==> src/rtl/alu_pkg.sv <==
// rtl/alu_pkg.sv - opcodes, FSM states and helpers shared by the sequential ALU
// Ports: none (package).
package alu_pkg;

    localparam logic [3:0] OP_ADD   = 4'b0000;
    localparam logic [3:0] OP_SLL   = 4'b0001;
    localparam logic [3:0] OP_SUB   = 4'b0010;
    localparam logic [3:0] OP_SLT   = 4'b0011;
    localparam logic [3:0] OP_XOR   = 4'b0100;
    localparam logic [3:0] OP_SRL   = 4'b0101;
    localparam logic [3:0] OP_OR    = 4'b0110;
    localparam logic [3:0] OP_AND   = 4'b0111;
    localparam logic [3:0] OP_SLTU  = 4'b1000;
    localparam logic [3:0] OP_SRA   = 4'b1001;
    localparam logic [3:0] OP_MUL   = 4'b1010;
    localparam logic [3:0] OP_MULHU = 4'b1011;
    localparam logic [3:0] OP_DIVU  = 4'b1100;
    localparam logic [3:0] OP_REMU  = 4'b1101;

    typedef enum logic [1:0] {
        ST_IDLE = 2'd0,
        ST_BUSY = 2'd1,
        ST_DONE = 2'd2
    } state_e;

    function automatic logic is_multicycle(input logic [3:0] op);
        return (op == OP_MUL) || (op == OP_MULHU) || (op == OP_DIVU) || (op == OP_REMU);
    endfunction

    function automatic logic is_div(input logic [3:0] op);
        return (op == OP_DIVU) || (op == OP_REMU);
    endfunction

endpackage

==> src/rtl/alu_seq_md_if.sv <==
// rtl/alu_seq_md_if.sv - request/response bus of the sequential ALU
// Ports (signals): InValid/InReady/SrcA/SrcB/ALUControl request side,
//   OutValid/OutReady/ALUResult/ZF/SF/CF/OF/IllegalOp/DivZero response side.
//   master = pipeline driving requests, slave = ALU.
interface alu_seq_md_if #(
    parameter int WIDTH = 32
);
    logic             InValid;
    logic             InReady;
    logic [WIDTH-1:0] SrcA;
    logic [WIDTH-1:0] SrcB;
    logic [3:0]       ALUControl;
    logic             OutValid;
    logic             OutReady;
    logic [WIDTH-1:0] ALUResult;
    logic             ZF;
    logic             SF;
    logic             CF;
    logic             OF;
    logic             IllegalOp;
    logic             DivZero;

    modport master (
        output InValid, SrcA, SrcB, ALUControl, OutReady,
        input  InReady, OutValid, ALUResult, ZF, SF, CF, OF, IllegalOp, DivZero
    );

    modport slave (
        input  InValid, SrcA, SrcB, ALUControl, OutReady,
        output InReady, OutValid, ALUResult, ZF, SF, CF, OF, IllegalOp, DivZero
    );
endinterface

==> src/rtl/alu_md_iter.sv <==
// rtl/alu_md_iter.sv - bit-serial shift-add multiplier / restoring divider
// Ports: clk, rst (sync active-high); start latches a/b/op_div and begins;
//   done is high during the WIDTH-th iteration cycle, when lo/hi carry the
//   final value (product low/high, or quotient/remainder) for capture.
module alu_md_iter #(
    parameter int WIDTH = 32
) (
    input  logic             clk,
    input  logic             rst,
    input  logic             start,
    input  logic             op_div,
    input  logic [WIDTH-1:0] a,
    input  logic [WIDTH-1:0] b,
    output logic             done,
    output logic [WIDTH-1:0] lo,
    output logic [WIDTH-1:0] hi
);
    localparam int CW = $clog2(WIDTH);

    logic [CW-1:0]    cnt_q, cnt_d;
    logic             busy_q, busy_d;
    logic             div_q, div_d;
    logic [WIDTH-1:0] b_q, b_d;
    logic [WIDTH-1:0] hi_q, hi_d;
    logic [WIDTH-1:0] lo_q, lo_d;

    logic [WIDTH:0]   madd;
    logic [WIDTH:0]   dsh;
    logic [WIDTH-1:0] dsub;
    logic             dge;
    logic [WIDTH-1:0] step_hi, step_lo;

    // hi:lo is the 2*WIDTH accumulator for multiply (multiplier shifts out of
    // lo as the product shifts in) and remainder:quotient for divide.
    always_comb begin
        madd    = {1'b0, hi_q} + {1'b0, (lo_q[0] ? b_q : {WIDTH{1'b0}})};
        dsh     = {hi_q, lo_q[WIDTH-1]};
        dge     = (dsh >= {1'b0, b_q});
        // Partial remainder stays below b, so the low WIDTH bits suffice.
        dsub    = dsh[WIDTH-1:0] - b_q;
        if (div_q) begin
            step_hi = dge ? dsub : dsh[WIDTH-1:0];
            step_lo = {lo_q[WIDTH-2:0], dge};
        end else begin
            step_hi = madd[WIDTH:1];
            step_lo = {madd[0], lo_q[WIDTH-1:1]};
        end
        lo = step_lo;
        hi = step_hi;
    end

    always_comb begin
        cnt_d  = cnt_q;
        busy_d = busy_q;
        div_d  = div_q;
        b_d    = b_q;
        hi_d   = hi_q;
        lo_d   = lo_q;
        done   = 1'b0;
        if (start && !busy_q) begin
            busy_d = 1'b1;
            cnt_d  = CW'(WIDTH - 1);
            div_d  = op_div;
            b_d    = b;
            hi_d   = '0;
            lo_d   = a;
        end else if (busy_q) begin
            hi_d  = step_hi;
            lo_d  = step_lo;
            cnt_d = cnt_q - CW'(1);
            if (cnt_q == '0) begin
                busy_d = 1'b0;
                done   = 1'b1;
            end
        end
    end

    always_ff @(posedge clk) begin
        if (rst) begin
            cnt_q  <= '0;
            busy_q <= 1'b0;
            div_q  <= 1'b0;
            b_q    <= '0;
            hi_q   <= '0;
            lo_q   <= '0;
        end else begin
            cnt_q  <= cnt_d;
            busy_q <= busy_d;
            div_q  <= div_d;
            b_q    <= b_d;
            hi_q   <= hi_d;
            lo_q   <= lo_d;
        end
    end
endmodule

==> src/rtl/alu_seq_md.sv <==
// rtl/alu_seq_md.sv - handshaked ALU with registered result and iterative mul/div
// Ports: clk, rst (sync active-high), bus (alu_seq_md_if.slave): request
//   InValid/InReady/SrcA/SrcB/ALUControl, response OutValid/OutReady/
//   ALUResult with ZF/SF/CF/OF/IllegalOp/DivZero.
module alu_seq_md
    import alu_pkg::*;
#(
    parameter int WIDTH = 32
) (
    input  logic         clk,
    input  logic         rst,
    alu_seq_md_if.slave  bus
);
    localparam int SHW = $clog2(WIDTH);

    state_e           state_q, state_d;
    logic [3:0]       op_q, op_d;
    logic [WIDTH-1:0] res_q, res_d;
    logic             zf_q, zf_d, sf_q, sf_d, cf_q, cf_d, of_q, of_d;
    logic             ill_q, ill_d, dz_q, dz_d;

    logic [WIDTH-1:0] a, b;
    logic [3:0]       op;
    logic [SHW-1:0]   shamt;
    logic [WIDTH:0]   sum, diff;
    logic [WIDTH-1:0] alu_res;
    logic             alu_cf, alu_of;
    logic             accept, div_zero, illegal;
    logic             iter_start, iter_done;
    logic [WIDTH-1:0] iter_lo, iter_hi;
    logic [WIDTH-1:0] md_res;

    assign a     = bus.SrcA;
    assign b     = bus.SrcB;
    assign op    = bus.ALUControl;
    assign shamt = b[SHW-1:0];

    assign accept   = bus.InValid && (state_q == ST_IDLE);
    assign div_zero = is_div(op) && (b == '0);
    assign illegal  = (op[3:1] == 3'b111);

    // Single-cycle datapath; the DIVU/REMU arms only matter for divide by zero.
    always_comb begin
        sum     = {1'b0, a} + {1'b0, b};
        diff    = {1'b0, a} - {1'b0, b};
        alu_res = '0;
        alu_cf  = 1'b0;
        alu_of  = 1'b0;
        case (op)
            OP_ADD: begin
                alu_res = sum[WIDTH-1:0];
                alu_cf  = sum[WIDTH];
                alu_of  = (a[WIDTH-1] == b[WIDTH-1]) && (sum[WIDTH-1] != a[WIDTH-1]);
            end
            OP_SUB: begin
                alu_res = diff[WIDTH-1:0];
                alu_cf  = diff[WIDTH];              // borrow: a <u b
                alu_of  = (a[WIDTH-1] != b[WIDTH-1]) && (diff[WIDTH-1] != a[WIDTH-1]);
            end
            OP_SLL:  alu_res = a << shamt;
            OP_SLT:  alu_res = {{(WIDTH-1){1'b0}}, ($signed(a) < $signed(b))};
            OP_XOR:  alu_res = a ^ b;
            OP_SRL:  alu_res = a >> shamt;
            OP_OR:   alu_res = a | b;
            OP_AND:  alu_res = a & b;
            OP_SLTU: alu_res = {{(WIDTH-1){1'b0}}, (a < b)};
            OP_SRA:  alu_res = $signed(a) >>> shamt;
            OP_DIVU: alu_res = '1;
            OP_REMU: alu_res = a;
            default: alu_res = '0;
        endcase
    end

    alu_md_iter #(.WIDTH(WIDTH)) u_iter (
        .clk    (clk),
        .rst    (rst),
        .start  (iter_start),
        .op_div (is_div(op)),
        .a      (a),
        .b      (b),
        .done   (iter_done),
        .lo     (iter_lo),
        .hi     (iter_hi)
    );

    // MULHU and REMU take the upper half of the iterative accumulator.
    assign md_res = ((op_q == OP_MULHU) || (op_q == OP_REMU)) ? iter_hi : iter_lo;

    always_comb begin
        state_d    = state_q;
        op_d       = op_q;
        res_d      = res_q;
        zf_d       = zf_q;
        sf_d       = sf_q;
        cf_d       = cf_q;
        of_d       = of_q;
        ill_d      = ill_q;
        dz_d       = dz_q;
        iter_start = 1'b0;
        case (state_q)
            ST_IDLE: begin
                if (accept) begin
                    op_d = op;
                    if (is_multicycle(op) && !div_zero) begin
                        iter_start = 1'b1;
                        state_d    = ST_BUSY;
                    end else begin
                        state_d = ST_DONE;
                        res_d   = alu_res;
                        zf_d    = (alu_res == '0);
                        sf_d    = alu_res[WIDTH-1];
                        cf_d    = alu_cf;
                        of_d    = alu_of;
                        ill_d   = illegal;
                        dz_d    = div_zero;
                    end
                end
            end
            ST_BUSY: begin
                if (iter_done) begin
                    state_d = ST_DONE;
                    res_d   = md_res;
                    zf_d    = (md_res == '0);
                    sf_d    = md_res[WIDTH-1];
                    cf_d    = 1'b0;
                    of_d    = 1'b0;
                    ill_d   = 1'b0;
                    dz_d    = 1'b0;
                end
            end
            ST_DONE: begin
                if (bus.OutReady) begin
                    state_d = ST_IDLE;
                end
            end
            default: state_d = ST_IDLE;
        endcase
    end

    always_ff @(posedge clk) begin
        if (rst) begin
            state_q <= ST_IDLE;
            op_q    <= '0;
            res_q   <= '0;
            zf_q    <= 1'b0;
            sf_q    <= 1'b0;
            cf_q    <= 1'b0;
            of_q    <= 1'b0;
            ill_q   <= 1'b0;
            dz_q    <= 1'b0;
        end else begin
            state_q <= state_d;
            op_q    <= op_d;
            res_q   <= res_d;
            zf_q    <= zf_d;
            sf_q    <= sf_d;
            cf_q    <= cf_d;
            of_q    <= of_d;
            ill_q   <= ill_d;
            dz_q    <= dz_d;
        end
    end

    assign bus.InReady   = (state_q == ST_IDLE);
    assign bus.OutValid  = (state_q == ST_DONE);
    assign bus.ALUResult = res_q;
    assign bus.ZF        = zf_q;
    assign bus.SF        = sf_q;
    assign bus.CF        = cf_q;
    assign bus.OF        = of_q;
    assign bus.IllegalOp = ill_q;
    assign bus.DivZero   = dz_q;
endmodule

==> src/flat_wrapper.sv <==
// flat-port wrapper written by rule: the top's interface ports become plain ports
module alu_seq_md_flat import alu_pkg::*;
#(
    parameter int WIDTH = 32
)
  (clk, rst, bus_InValid, bus_SrcA, bus_SrcB, bus_ALUControl, bus_OutReady, bus_InReady, bus_OutValid, bus_ALUResult, bus_ZF, bus_SF, bus_CF, bus_OF, bus_IllegalOp, bus_DivZero);
  alu_seq_md_if #(.WIDTH(WIDTH)) bus_i ();
  input  logic clk;
  input  logic rst;
  input wire logic [$bits(bus_i.InValid)-1:0] bus_InValid;
  input wire logic [$bits(bus_i.SrcA)-1:0] bus_SrcA;
  input wire logic [$bits(bus_i.SrcB)-1:0] bus_SrcB;
  input wire logic [$bits(bus_i.ALUControl)-1:0] bus_ALUControl;
  input wire logic [$bits(bus_i.OutReady)-1:0] bus_OutReady;
  output wire logic [$bits(bus_i.InReady)-1:0] bus_InReady;
  output wire logic [$bits(bus_i.OutValid)-1:0] bus_OutValid;
  output wire logic [$bits(bus_i.ALUResult)-1:0] bus_ALUResult;
  output wire logic [$bits(bus_i.ZF)-1:0] bus_ZF;
  output wire logic [$bits(bus_i.SF)-1:0] bus_SF;
  output wire logic [$bits(bus_i.CF)-1:0] bus_CF;
  output wire logic [$bits(bus_i.OF)-1:0] bus_OF;
  output wire logic [$bits(bus_i.IllegalOp)-1:0] bus_IllegalOp;
  output wire logic [$bits(bus_i.DivZero)-1:0] bus_DivZero;
  assign bus_i.InValid = bus_InValid;
  assign bus_i.SrcA = bus_SrcA;
  assign bus_i.SrcB = bus_SrcB;
  assign bus_i.ALUControl = bus_ALUControl;
  assign bus_i.OutReady = bus_OutReady;
  assign bus_InReady = bus_i.InReady;
  assign bus_OutValid = bus_i.OutValid;
  assign bus_ALUResult = bus_i.ALUResult;
  assign bus_ZF = bus_i.ZF;
  assign bus_SF = bus_i.SF;
  assign bus_CF = bus_i.CF;
  assign bus_OF = bus_i.OF;
  assign bus_IllegalOp = bus_i.IllegalOp;
  assign bus_DivZero = bus_i.DivZero;
  alu_seq_md #(.WIDTH(WIDTH)) u_core (.clk(clk), .rst(rst), .bus(bus_i));
endmodule
==> config.mk <==
export PLATFORM = ihp-sg13g2
export DESIGN_NAME = alu_seq_md_flat
export DESIGN_NICKNAME = d
export VERILOG_FILES = /design/src/rtl/alu_pkg.sv /design/src/rtl/alu_seq_md_if.sv /design/src/rtl/alu_md_iter.sv /design/src/rtl/alu_seq_md.sv /design/src/flat_wrapper.sv
export SDC_FILE = /design/constraint.sdc
export NUM_CORES = 1
export LEC_CHECK = 0
export ABC_AREA = 0
export BUFFER_PORTS_ARGS = -buffer_cell sg13g2_buf_2
export CAP_MARGIN = 20
export CORE_ASPECT_RATIO = 0.9
export CORE_MARGIN = 20
export CORE_UTILIZATION = 60
export DETAILED_ROUTE_END_ITERATION = 8
export PLACE_DENSITY_LB_ADDON = 0.2
export SLEW_MARGIN = 25
export SYNTH_ARGS = -nofsm -noshare
export SYNTH_HDL_FRONTEND = slang
export SYNTH_SLANG_ARGS = --single-unit
==> constraint.sdc <==
create_clock -name clk -period 4.7 [get_ports clk]
set_input_delay 0.47 -clock clk [delete_from_list [all_inputs] [get_ports clk]]
set_output_delay 0.47 -clock clk [all_outputs]
set_load 0.005 [all_outputs]
==> metrics.txt, run 1 <==
CP top delay family=compound AO/OA/AOI/OAI gates; tap cells=0; power per cell area=105 nW/um^2; pins over their fanout limit=1; synth warn=1; PortBufs=111; setup ws final=231 ps; Vias/cell=7.33; # DRC=0; CP max-delay cell=a221oi_1; failing checks=max-fanout violations; worst slew pin tran=840 ps; clock sinks=146; worst r2r path cells=19; HP Class=reg2reg; setup TNS=0 ps; CTS buffer count=49; clock buffer depth=3; CP max stage delay=330 ps; initial antenna violation count=0; Synth Flop Type=dfrbpq_1; I/O pin cnt=112; GRT Total Usage=17.0%; post-CTS setup buffers=0; final setup vio count=0; commonest non-fill, non-tap cells in the layout=nand2_1 (455), buf_1 (427), nor2_1 (361); starting density of the core=61.0%; Nets=3866; status=finished, violations left; Die Height=289 um; Clock Skews=30.7 ps; Setup crit end kind=register; FILL cells=3804; Final Hold Fails=0; Worst Setup SP=u_core.u_iter.lo_q[31]; H-tree levels=5; Setup WS pre-CTS=286 ps; n_diodes=0; Slew HR=66.5%; Cell Chain, Critical Path=nand2b_2 -> a221oi_1 -> o21ai_1 -> a221oi_1 -> a21oi_2 -> a221oi_1 -> buf_1 -> o21ai_1 -> nor3_2 -> or3_1 -> buf_1 -> nor2_1 -> xnor2_1 -> mux4_1 -> nand4_1 -> a221oi_1 -> nand4_1 -> or4_1 -> nand3_1; Area after DPL=42400 um^2; post-synthesis cell area=41400 um^2; worst skew pair latency=400 ps; Die W=317 um; core area=67900 um^2; WL/cell=32.7 um; r2r setup slk=230 ps; Non-Filler Instances=3806; first-pass GRT wire length=185000 um; drt pass-1 iters=5; final RePlAce weighted congestion=0.648; critical path depth=19; fin. max-slew vios=0; top achievable clock speed=224 MHz; required time of the critical path=4980 ps; commonest non-fill, non-tap cell in the layout=nand2_1; static leakage=1660 nW; Syn Area/Cell=11.7 um^2; vias in the first global route=25811; Worst EP arrival=4750 ps; Root Driver=buf_8; largest net degree at the start of global routing=17; Yosys cell types=41; startpoint types=register; RSZ-0062 raised after global routing=false; worst-path fanout max=8; flops & latches, synth=146; die area=91700 um^2; Gate Count Post-Synth=3533; DP HPWL=103000 um; number of DRC markers in iteration 0=2895; hold worst-path end=u_core.op_q[0]; WP buf/inv=2; Hold Path Stages=2; Vias=27883; Final period util=95.1%; sequential area share after synthesis=17.3%; Post-Place Cells=3741; Post-CTS Resized=0; clock slew at reported path FFs=30 ps; DRT Wirelength=124000 um; Layout area overhead=6.23%; CTS tree=built; fin area=44000 um^2; kind of critical path=reg2reg; Period minus WS final=4470 ps; hold path start=u_core.op_q[0]; # hold bufs at CTS=0; Post-DRT Antenna Nets=0; Worst VDD drop=6.25 mV; fraction of layout cells with a size suffix above 1=4.76%; GR Overflow Total=0; Crit path top cell by count=a221oi_1; R2R Path Start=u_core.u_iter.lo_q[31]; maxcap violations=0; Rows=65; reg2reg end=u_core.bus.ZF
[worst reg2reg max path: cells and delay by family, from the launching register on]
kind	cells	stage delay, ps
AOI/OAI and AO/OA	7	1810
xor gates and xnor gates	1	150
muxes	1	320
and+or+nand+nor	8	1390
buffers and inverters	2	450
DFF	1	250
[Yosys cell counts, types with 58 or more instances]
cell type / n / area (um^2)
inv_1: 115 / 626
nand2_1: 455 / 3300
nand3_1: 118 / 1070
nor2_1: 361 / 2620
o21ai_1: 312 / 2830
dfrbpq_1: 146 / 7150
a21oi_1: 345 / 3130
nand2b_1: 64 / 581
mux4_1: 65 / 2480
nor4_1: 59 / 642
mux2_1: 106 / 1920
a221oi_1: 130 / 1890
and2_1: 89 / 807
buf_1: 358 / 2600
xnor2_1: 134 / 1950
nor3_1: 98 / 889
a22oi_1: 114 / 1240
buf_2: 67 / 608
a21o_1: 58 / 737
[layout make-up]
class                   instances  area (um^2)  area share [%]
multi-input cells            2790        29400            66.8
tie cells                     146         1060            2.41
clock inverters                14         76.2           0.173
flip-flops and latches        146         7150            16.2
inverters                     120          662            1.50
clock buffers                  49         1500            3.42
repair buffers                541         4150            9.42
[per-stage QoR]
stage | total power [W] | hold slack [ps] | util [%]
6_report | 0.00461 | 307 | 64.8
5_1_grt | 0.00475 | 243 | 64.8
4_1_cts | 0.00455 | 289 | 64.8
3_5_place_dp | 0.00304 | 292 | 62.4
3_3_place_gp | 0.00301 | 295 | 62.4
2_1_floorplan | 0.00274 | 281 | -
[report_power, final]
part	switching [W]	internal, W
Clock	0.000498	0.00102
Combinational	0.000832	0.000475
Sequential	0.0000324	0.00175
Total	0.00136	0.00324
[flip-flops by register name (all words and copies together) (netlist names)]
signal	count
u_core.u_iter.lo_q	32
u_core.bus.SF	1
u_core.bus.IllegalOp	1
u_core.u_iter.cnt_q	5
u_core.op_q	4
u_core.bus.CF	1
u_core.bus.ALUResult	31
u_core.bus.OF	1
u_core.u_iter.b_q	32
u_core.u_iter.busy_q	1
u_core.state_q	2
u_core.u_iter.hi_q	32
u_core.bus.ZF	1
u_core.u_iter.div_q	1
u_core.bus.DivZero	1
[worst max-delay path by stage]
stage,slack [ps],to
after floorplan,1530,u_core.bus.ZF
after global routing,30,u_core.bus.ZF
after global placement,370,u_core.bus.ZF
after detailed placement,290,u_core.bus.ZF
after CTS,230,u_core.bus.ZF
final,230,u_core.bus.ZF
[per-layer routing]
metal / wire [um] / part of all wire [%] / vias up / global-route usage (%)
Metal4: 12700 / 10 / 182 / 1.38
Metal5: 2340 / 1.9 / - / 0.711
Metal3: 57500 / 46 / 2058 / 28.5
Metal1: - / - / 12870 / -
Metal2: 51900 / 42 / 12773 / 38.2
[cells by family after synthesis]
| kind of cell | count (synthesis) | share of synthesized area, % |
|---|---|---|
| muxes | 172 | 10.7 |
| buffers and inverters | 596 | 11.7 |
| other | 1 | 0.0175 |
| DFF | 146 | 17.3 |
| xor gates and xnor gates | 182 | 6.37 |
| and+or+nand+nor | 1475 | 30.2 |
| AOI/OAI and AO/OA | 961 | 23.8 |
Note: power is estimated with default switching activity, not from simulation.
==> run 2, diff against run 1 <==
--- a/config.mk
+++ b/config.mk
@@ -12,7 +12,7 @@
 export CORE_MARGIN = 20
 export CORE_UTILIZATION = 60
 export DETAILED_ROUTE_END_ITERATION = 8
-export PLACE_DENSITY_LB_ADDON = 0.2
+export PLACE_DENSITY = 0.78
 export SLEW_MARGIN = 25
 export SYNTH_ARGS = -nofsm -noshare
 export SYNTH_HDL_FRONTEND = slang
==> metrics.txt, run 2 (same netlist as run 1, synthesis figures left out) <==
failing checks=max-fanout violations; CP max stage delay=520 ps (+190 ps); Nets=3854 (-0.31%); starting density of the core=61.0% (unchanged); final RePlAce weighted congestion=0.670 (+3.3%); WL/cell=32.8 um (+0.32%); Worst VDD drop=5.19 mV (-17%); DRT Wirelength=124000 um (about the same); die area=91700 um^2 (unchanged); startpoint types=register; final core occ=64.7% (-0.14 points); maxcap violations=0 (unchanged); pins over their fanout limit=1 (unchanged); status=finished, violations left; Post-Place Cells=3731 (-0.27%); commonest non-fill, non-tap cells in the layout=nand2_1 (455), buf_1 (413), nor2_1 (361); CP top delay family=simple AND/OR/NAND/NOR gates; fraction of layout cells with a size suffix above 1=4.82% (+0.068 points); Worst Setup SP=u_core.u_iter.b_q[11]; DP HPWL=103000 um (-0.12%); hold path start=u_core.state_q[1]; Non-Filler Instances=3794 (-0.32%); power per cell area=105 nW/um^2 (+0.16%); Tot Pwr=0.00460 W (about the same); worst r2r path cells=21 (+2); Vias/cell=7.43 (+1.4%); Period minus WS final=4410 ps (-57.4 ps); Root Driver=buf_8; clock sinks=146 (unchanged); Die Height=289 um (unchanged); CTS tree=built; critical path depth=21 (+2); Setup crit end kind=register; r2r setup slk=290 ps (+60 ps); Metal2 Wirelength=50700 um (-2.4%); n_diodes=0 (unchanged); RSZ-0062 raised after global routing=false; Vias=28172 (+1.0%); top achievable clock speed=227 MHz (+1.3%); GRT Total Usage=17.1% (+0.10 points); initial antenna violation count=0 (unchanged); CP max-delay cell=a221oi_1; number of DRC markers in iteration 0=2824 (-2.5%); Post-CTS Resized=0 (unchanged); post-CTS setup buffers=0 (unchanged); I/O pin cnt=112 (unchanged); drt pass-1 iters=5 (unchanged); WP buf/inv=4 (+2); core area=67900 um^2 (unchanged); reg2reg end=u_core.bus.ZF; setup TNS=0 ps (unchanged); GR Overflow Total=0 (unchanged); worst slew pin tran=904 ps (+64.5 ps); Final Hold Fails=0 (unchanged); Crit path top cell by count=buf_1; Die W=317 um (unchanged); Worst EP arrival=4670 ps (-80 ps); Slew HR=63.9% (-2.6 points); Final period util=93.9% (-1.2 points); DR WL Metal3=57500 um (about the same); Setup WS pre-CTS=525 ps (+238 ps); R2R Path Start=u_core.u_iter.b_q[11]; tap cells=0 (unchanged); worst skew pair latency=380 ps (-20 ps); clock buffer depth=3 (unchanged); first-pass GRT wire length=186000 um (+0.98%); Rows=65 (unchanged); clock slew at reported path FFs=30 ps (about the same); fin. max-slew vios=0 (unchanged); required time of the critical path=4960 ps (-20 ps); final setup vio count=0 (unchanged); worst-path fanout max=8 (unchanged); HP Class=reg2reg; Hold Path Stages=1 (-1); Layout area overhead=5.99%; CTS buffer count=49 (unchanged); vias in the first global route=26173 (+1.4%); largest net degree at the start of global routing=17 (unchanged); hold worst-path end=u_core.state_q[0]; PortBufs=111 (unchanged); # DRC=0 (unchanged); Cell Chain, Critical Path=buf_1 -> xnor2_1 -> and4_2 -> a221oi_1 -> a21o_1 -> a21oi_1 -> a221oi_1 -> buf_1 -> a221oi_1 -> nor3_2 -> buf_1 -> nor3_1 -> buf_1 -> nand2_1 -> xnor2_1 -> mux4_1 -> nor4_1 -> and4_1 -> nand4_1 -> or4_1 -> nand3_1; H-tree levels=5 (unchanged); Post-DRT Antenna Nets=0 (unchanged); static leakage=1690 nW (+1.7%); FILL cells=3698 (-2.8%); top flop regs=u_core.u_iter.b_q: 32 flops, u_core.u_iter.hi_q: 32 flops, u_core.u_iter.lo_q: 32 flops; setup ws final=288 ps (+57.4 ps); # hold bufs at CTS=0 (unchanged); kind of critical path=reg2reg; Clock Skews=12.8 ps (-17.8 ps); Metal4 wire length=13000 um (+2.8%); commonest non-fill, non-tap cell in the layout=nand2_1
## run 2: cell type report
cell class	count	area, um^2	area share (%)
Clock buffer	49	1500	3.42
Clock inverter	14	76.2	0.173
Inverter	120	662	1.51
Multi-Input combinational cell	2790	29400	67.0
Sequential cell	146	7150	16.3
Tie cell	146	1060	2.41
Timing Repair Buffer	529	4050	9.22
## run 2: worst max path at each step
stage                               end  slack [ps]
after floorplan           u_core.bus.ZF        1530
after global placement    u_core.bus.ZF         590
after detailed placement  u_core.bus.ZF         520
after CTS                 u_core.bus.ZF         470
after global routing      u_core.bus.ZF         120
final                     u_core.bus.ZF         290
## run 2: through the flow
| stage | instance area [um^2] | hold slack (ps) |
|---|---|---|
| finish | 43900 | 257 |
| global route | 43900 | 272 |
| CTS | 43900 | 255 |
| detailed placement | 42300 | 250 |
| global placement | 42300 | 252 |
| floorplan | 42500 | 281 |
## run 2: where the power goes
part           total, W  switching (W)  internal [W]
Combinational   0.00131       0.000839      0.000474
Clock           0.00151       0.000490       0.00102
Sequential      0.00178      0.0000327       0.00175
## run 2: per-layer routing
layer / vias to the layer above / track usage (%) / share of wire [%]
Metal1: 12849 / - / -
Metal3: 2121 / 28.5 / 46
Metal2: 13010 / 37.8 / 41
Metal5: - / 1.23 / 2.6
Metal4: 192 / 1.58 / 10
==> run 3, diff against run 2 <==
--- a/config.mk
+++ b/config.mk
@@ -10,9 +10,9 @@
 export CAP_MARGIN = 20
 export CORE_ASPECT_RATIO = 0.9
 export CORE_MARGIN = 20
-export CORE_UTILIZATION = 60
+export CORE_UTILIZATION = 59
 export DETAILED_ROUTE_END_ITERATION = 8
-export PLACE_DENSITY = 0.78
+export PLACE_DENSITY = 0.8
 export SLEW_MARGIN = 25
 export SYNTH_ARGS = -nofsm -noshare
 export SYNTH_HDL_FRONTEND = slang
==> constraint.sdc (replaced) <==
create_clock -name clk -period 3.85 [get_ports clk]
set_input_delay 0.385 -clock clk [delete_from_list [all_inputs] [get_ports clk]]
set_output_delay 0.385 -clock clk [all_outputs]
set_load 0.005 [all_outputs]
==> metrics.txt, run 3 (same netlist as run 1, synthesis figures left out) <==
Worst VDD drop=3.80 mV (-27%); DR WL Metal3=58000 um (+0.95%); maxcap violations=0 (unchanged); setup ws final=111 ps (-177 ps); Period minus WS final=3740 ps; DRT Wirelength=126000 um (+1.7%); Final Hold Fails=0 (unchanged); clock buffer depth=3 (unchanged); drt pass-1 iters=7 (+2); Vias=28399 (+0.81%); clock slew at reported path FFs=20 ps (about the same); status=finished, violations left; Vias/cell=7.38 (-0.61%); clock sinks=146 (unchanged); Slew HR=78.0% (+14 points); first-pass GRT wire length=189000 um (+1.2%); n_diodes=0 (unchanged); I/O pin cnt=112 (unchanged); worst skew pair latency=310 ps (-70 ps); largest net degree at the start of global routing=17 (unchanged); worst slew pin tran=550 ps (-354 ps); required time of the critical path=4030 ps (-930 ps); # DRC=0 (unchanged); Rows=65 (unchanged); Die Height=291 um (+0.73%); final setup vio count=0 (unchanged); top flop regs=u_core.u_iter.b_q: 32 flops, u_core.u_iter.hi_q: 32 flops, u_core.u_iter.lo_q: 32 flops; die area=93100 um^2 (+1.5%); Final period util=97.1%; Cell Chain, Critical Path=buf_2 -> buf_1 -> buf_1 -> buf_1 -> mux4_1 -> mux2_1 -> or2_1 -> nand4_1 -> o21ai_1 -> nor4_1 -> nand4_1 -> nor4_1 -> nand4_1 -> nor4_1 -> buf_1 -> and4_1 -> and4_1 -> nand4_1 -> or4_1 -> nand3_1; core area=68500 um^2 (+0.87%); Tot Pwr=0.00638 W (+39%); DP HPWL=104000 um (+1.3%); Clock Skews=13.5 ps (+0.614 ps); H-tree levels=5 (unchanged); vias in the first global route=26380 (+0.79%); Worst EP arrival=3920 ps (-750 ps); Setup crit end kind=register; Post-DRT Antenna Nets=0 (unchanged); CP max-delay cell=nor4_1; GR Overflow Total=0 (unchanged); WL/cell=32.9 um (+0.25%); worst-path fanout max=8 (unchanged); Layout area overhead=8.92%; RSZ-0062 raised after global routing=false; Setup WS pre-CTS=1.35 ps (-523 ps); initial antenna violation count=0 (unchanged); commonest non-fill, non-tap cells in the layout=nand2_1 (455), buf_1 (447), nor2_1 (361); fraction of layout cells with a size suffix above 1=5.35% (+0.53 points); top achievable clock speed=267 MHz; CTS tree=built; Nets=3908 (+1.4%); number of DRC markers in iteration 0=3240 (+15%); PortBufs=111 (unchanged); starting density of the core=60.5% (-0.53 points); tap cells=0 (unchanged); top sig layer=Metal5; Metal4 wire length=14900 um (+15%); static leakage=1680 nW (-0.75%); startpoint types=input pin; setup TNS=0 ps (unchanged); CP max stage delay=350 ps (-170 ps); failing checks=max-fanout violations; CTS buffer count=49 (unchanged); Root Driver=buf_16; final RePlAce weighted congestion=0.664 (-0.84%); fin. max-slew vios=0 (unchanged); pins over their fanout limit=1 (unchanged); kind of critical path=in2reg; Die W=319 um (+0.74%); power per cell area=141 nW/um^2 (+35%); # hold bufs at CTS=0 (unchanged); GRT Total Usage=17.2% (+0.19 points); commonest non-fill, non-tap cell in the layout=nand2_1; Metal2 Wirelength=50500 um (-0.28%); HP Class=reg2reg
[run 3: power by group]
part           total (W)  switching, W  internal (W)
clock            0.00256      0.000702       0.00185
sequential       0.00218     0.0000371       0.00214
combinational    0.00165       0.00104      0.000607
total            0.00638       0.00178       0.00460
[run 3: path summary, 6_finish.rpt]
check	start	end	slack, ps	cells past startpoint
worst max-delay path	bus_SrcB[1]	u_core.bus.ZF	110	20
worst min-delay path	u_core.bus.ALUResult[7]	u_core.bus.ALUResult[7]	300	2
worst max register to register	u_core.u_iter.b_q[7]	u_core.bus.ZF	170	19
worst min register to register	u_core.bus.ALUResult[7]	u_core.bus.ALUResult[7]	300	2
[run 3: final cells by class]
type	instances	area, um^2
clock inverters	14	76.2
inverters	120	662
flip-flops and latches	146	7150
fillers	3670	23400
multi-input cells	2790	29400
clock buffers	49	2220
repair buffers	583	4530
tie cells	146	1060
[run 3: timing repair]
| item | 4_1_cts | 5_1_grt |
|---|---|---|
| setup endpoints to repair | 0 | 1 |
| hold endpoints to repair | 0 | 0 |
| gates resized for setup | 0 | 3 |
| setup buffers | 0 | 3 |
[run 3: layer usage]
layer   global-route usage (%)  vias up
Metal4                    2.43      210
Metal5                   0.996        -
Metal1                       -    12952
Metal2                    38.2    12978
Metal3                    28.5     2259
[run 3: per-stage QoR]
| stage | utilization [%] | cell area (um^2) | hold slack (ps) | std cells |
|---|---|---|---|---|
| 2_1_floorplan | - | 42500 | 281 | 3678 |
| 3_3_place_gp | 62.4 | 42800 | 284 | 3782 |
| 3_5_place_dp | 62.4 | 42800 | 292 | 3782 |
| 4_1_cts | 65.8 | 45100 | 252 | 3845 |
| 5_1_grt | 65.9 | 45100 | 236 | 3848 |
| 6_report | 65.9 | 45100 | 296 | 3848 |
[run 3: worst max-delay path: cells and delay by family]
family | cells | cell delay [ps]
simple gates | 12 | 2210
compound gates | 1 | 110
mux | 2 | 370
buf+inv | 5 | 840
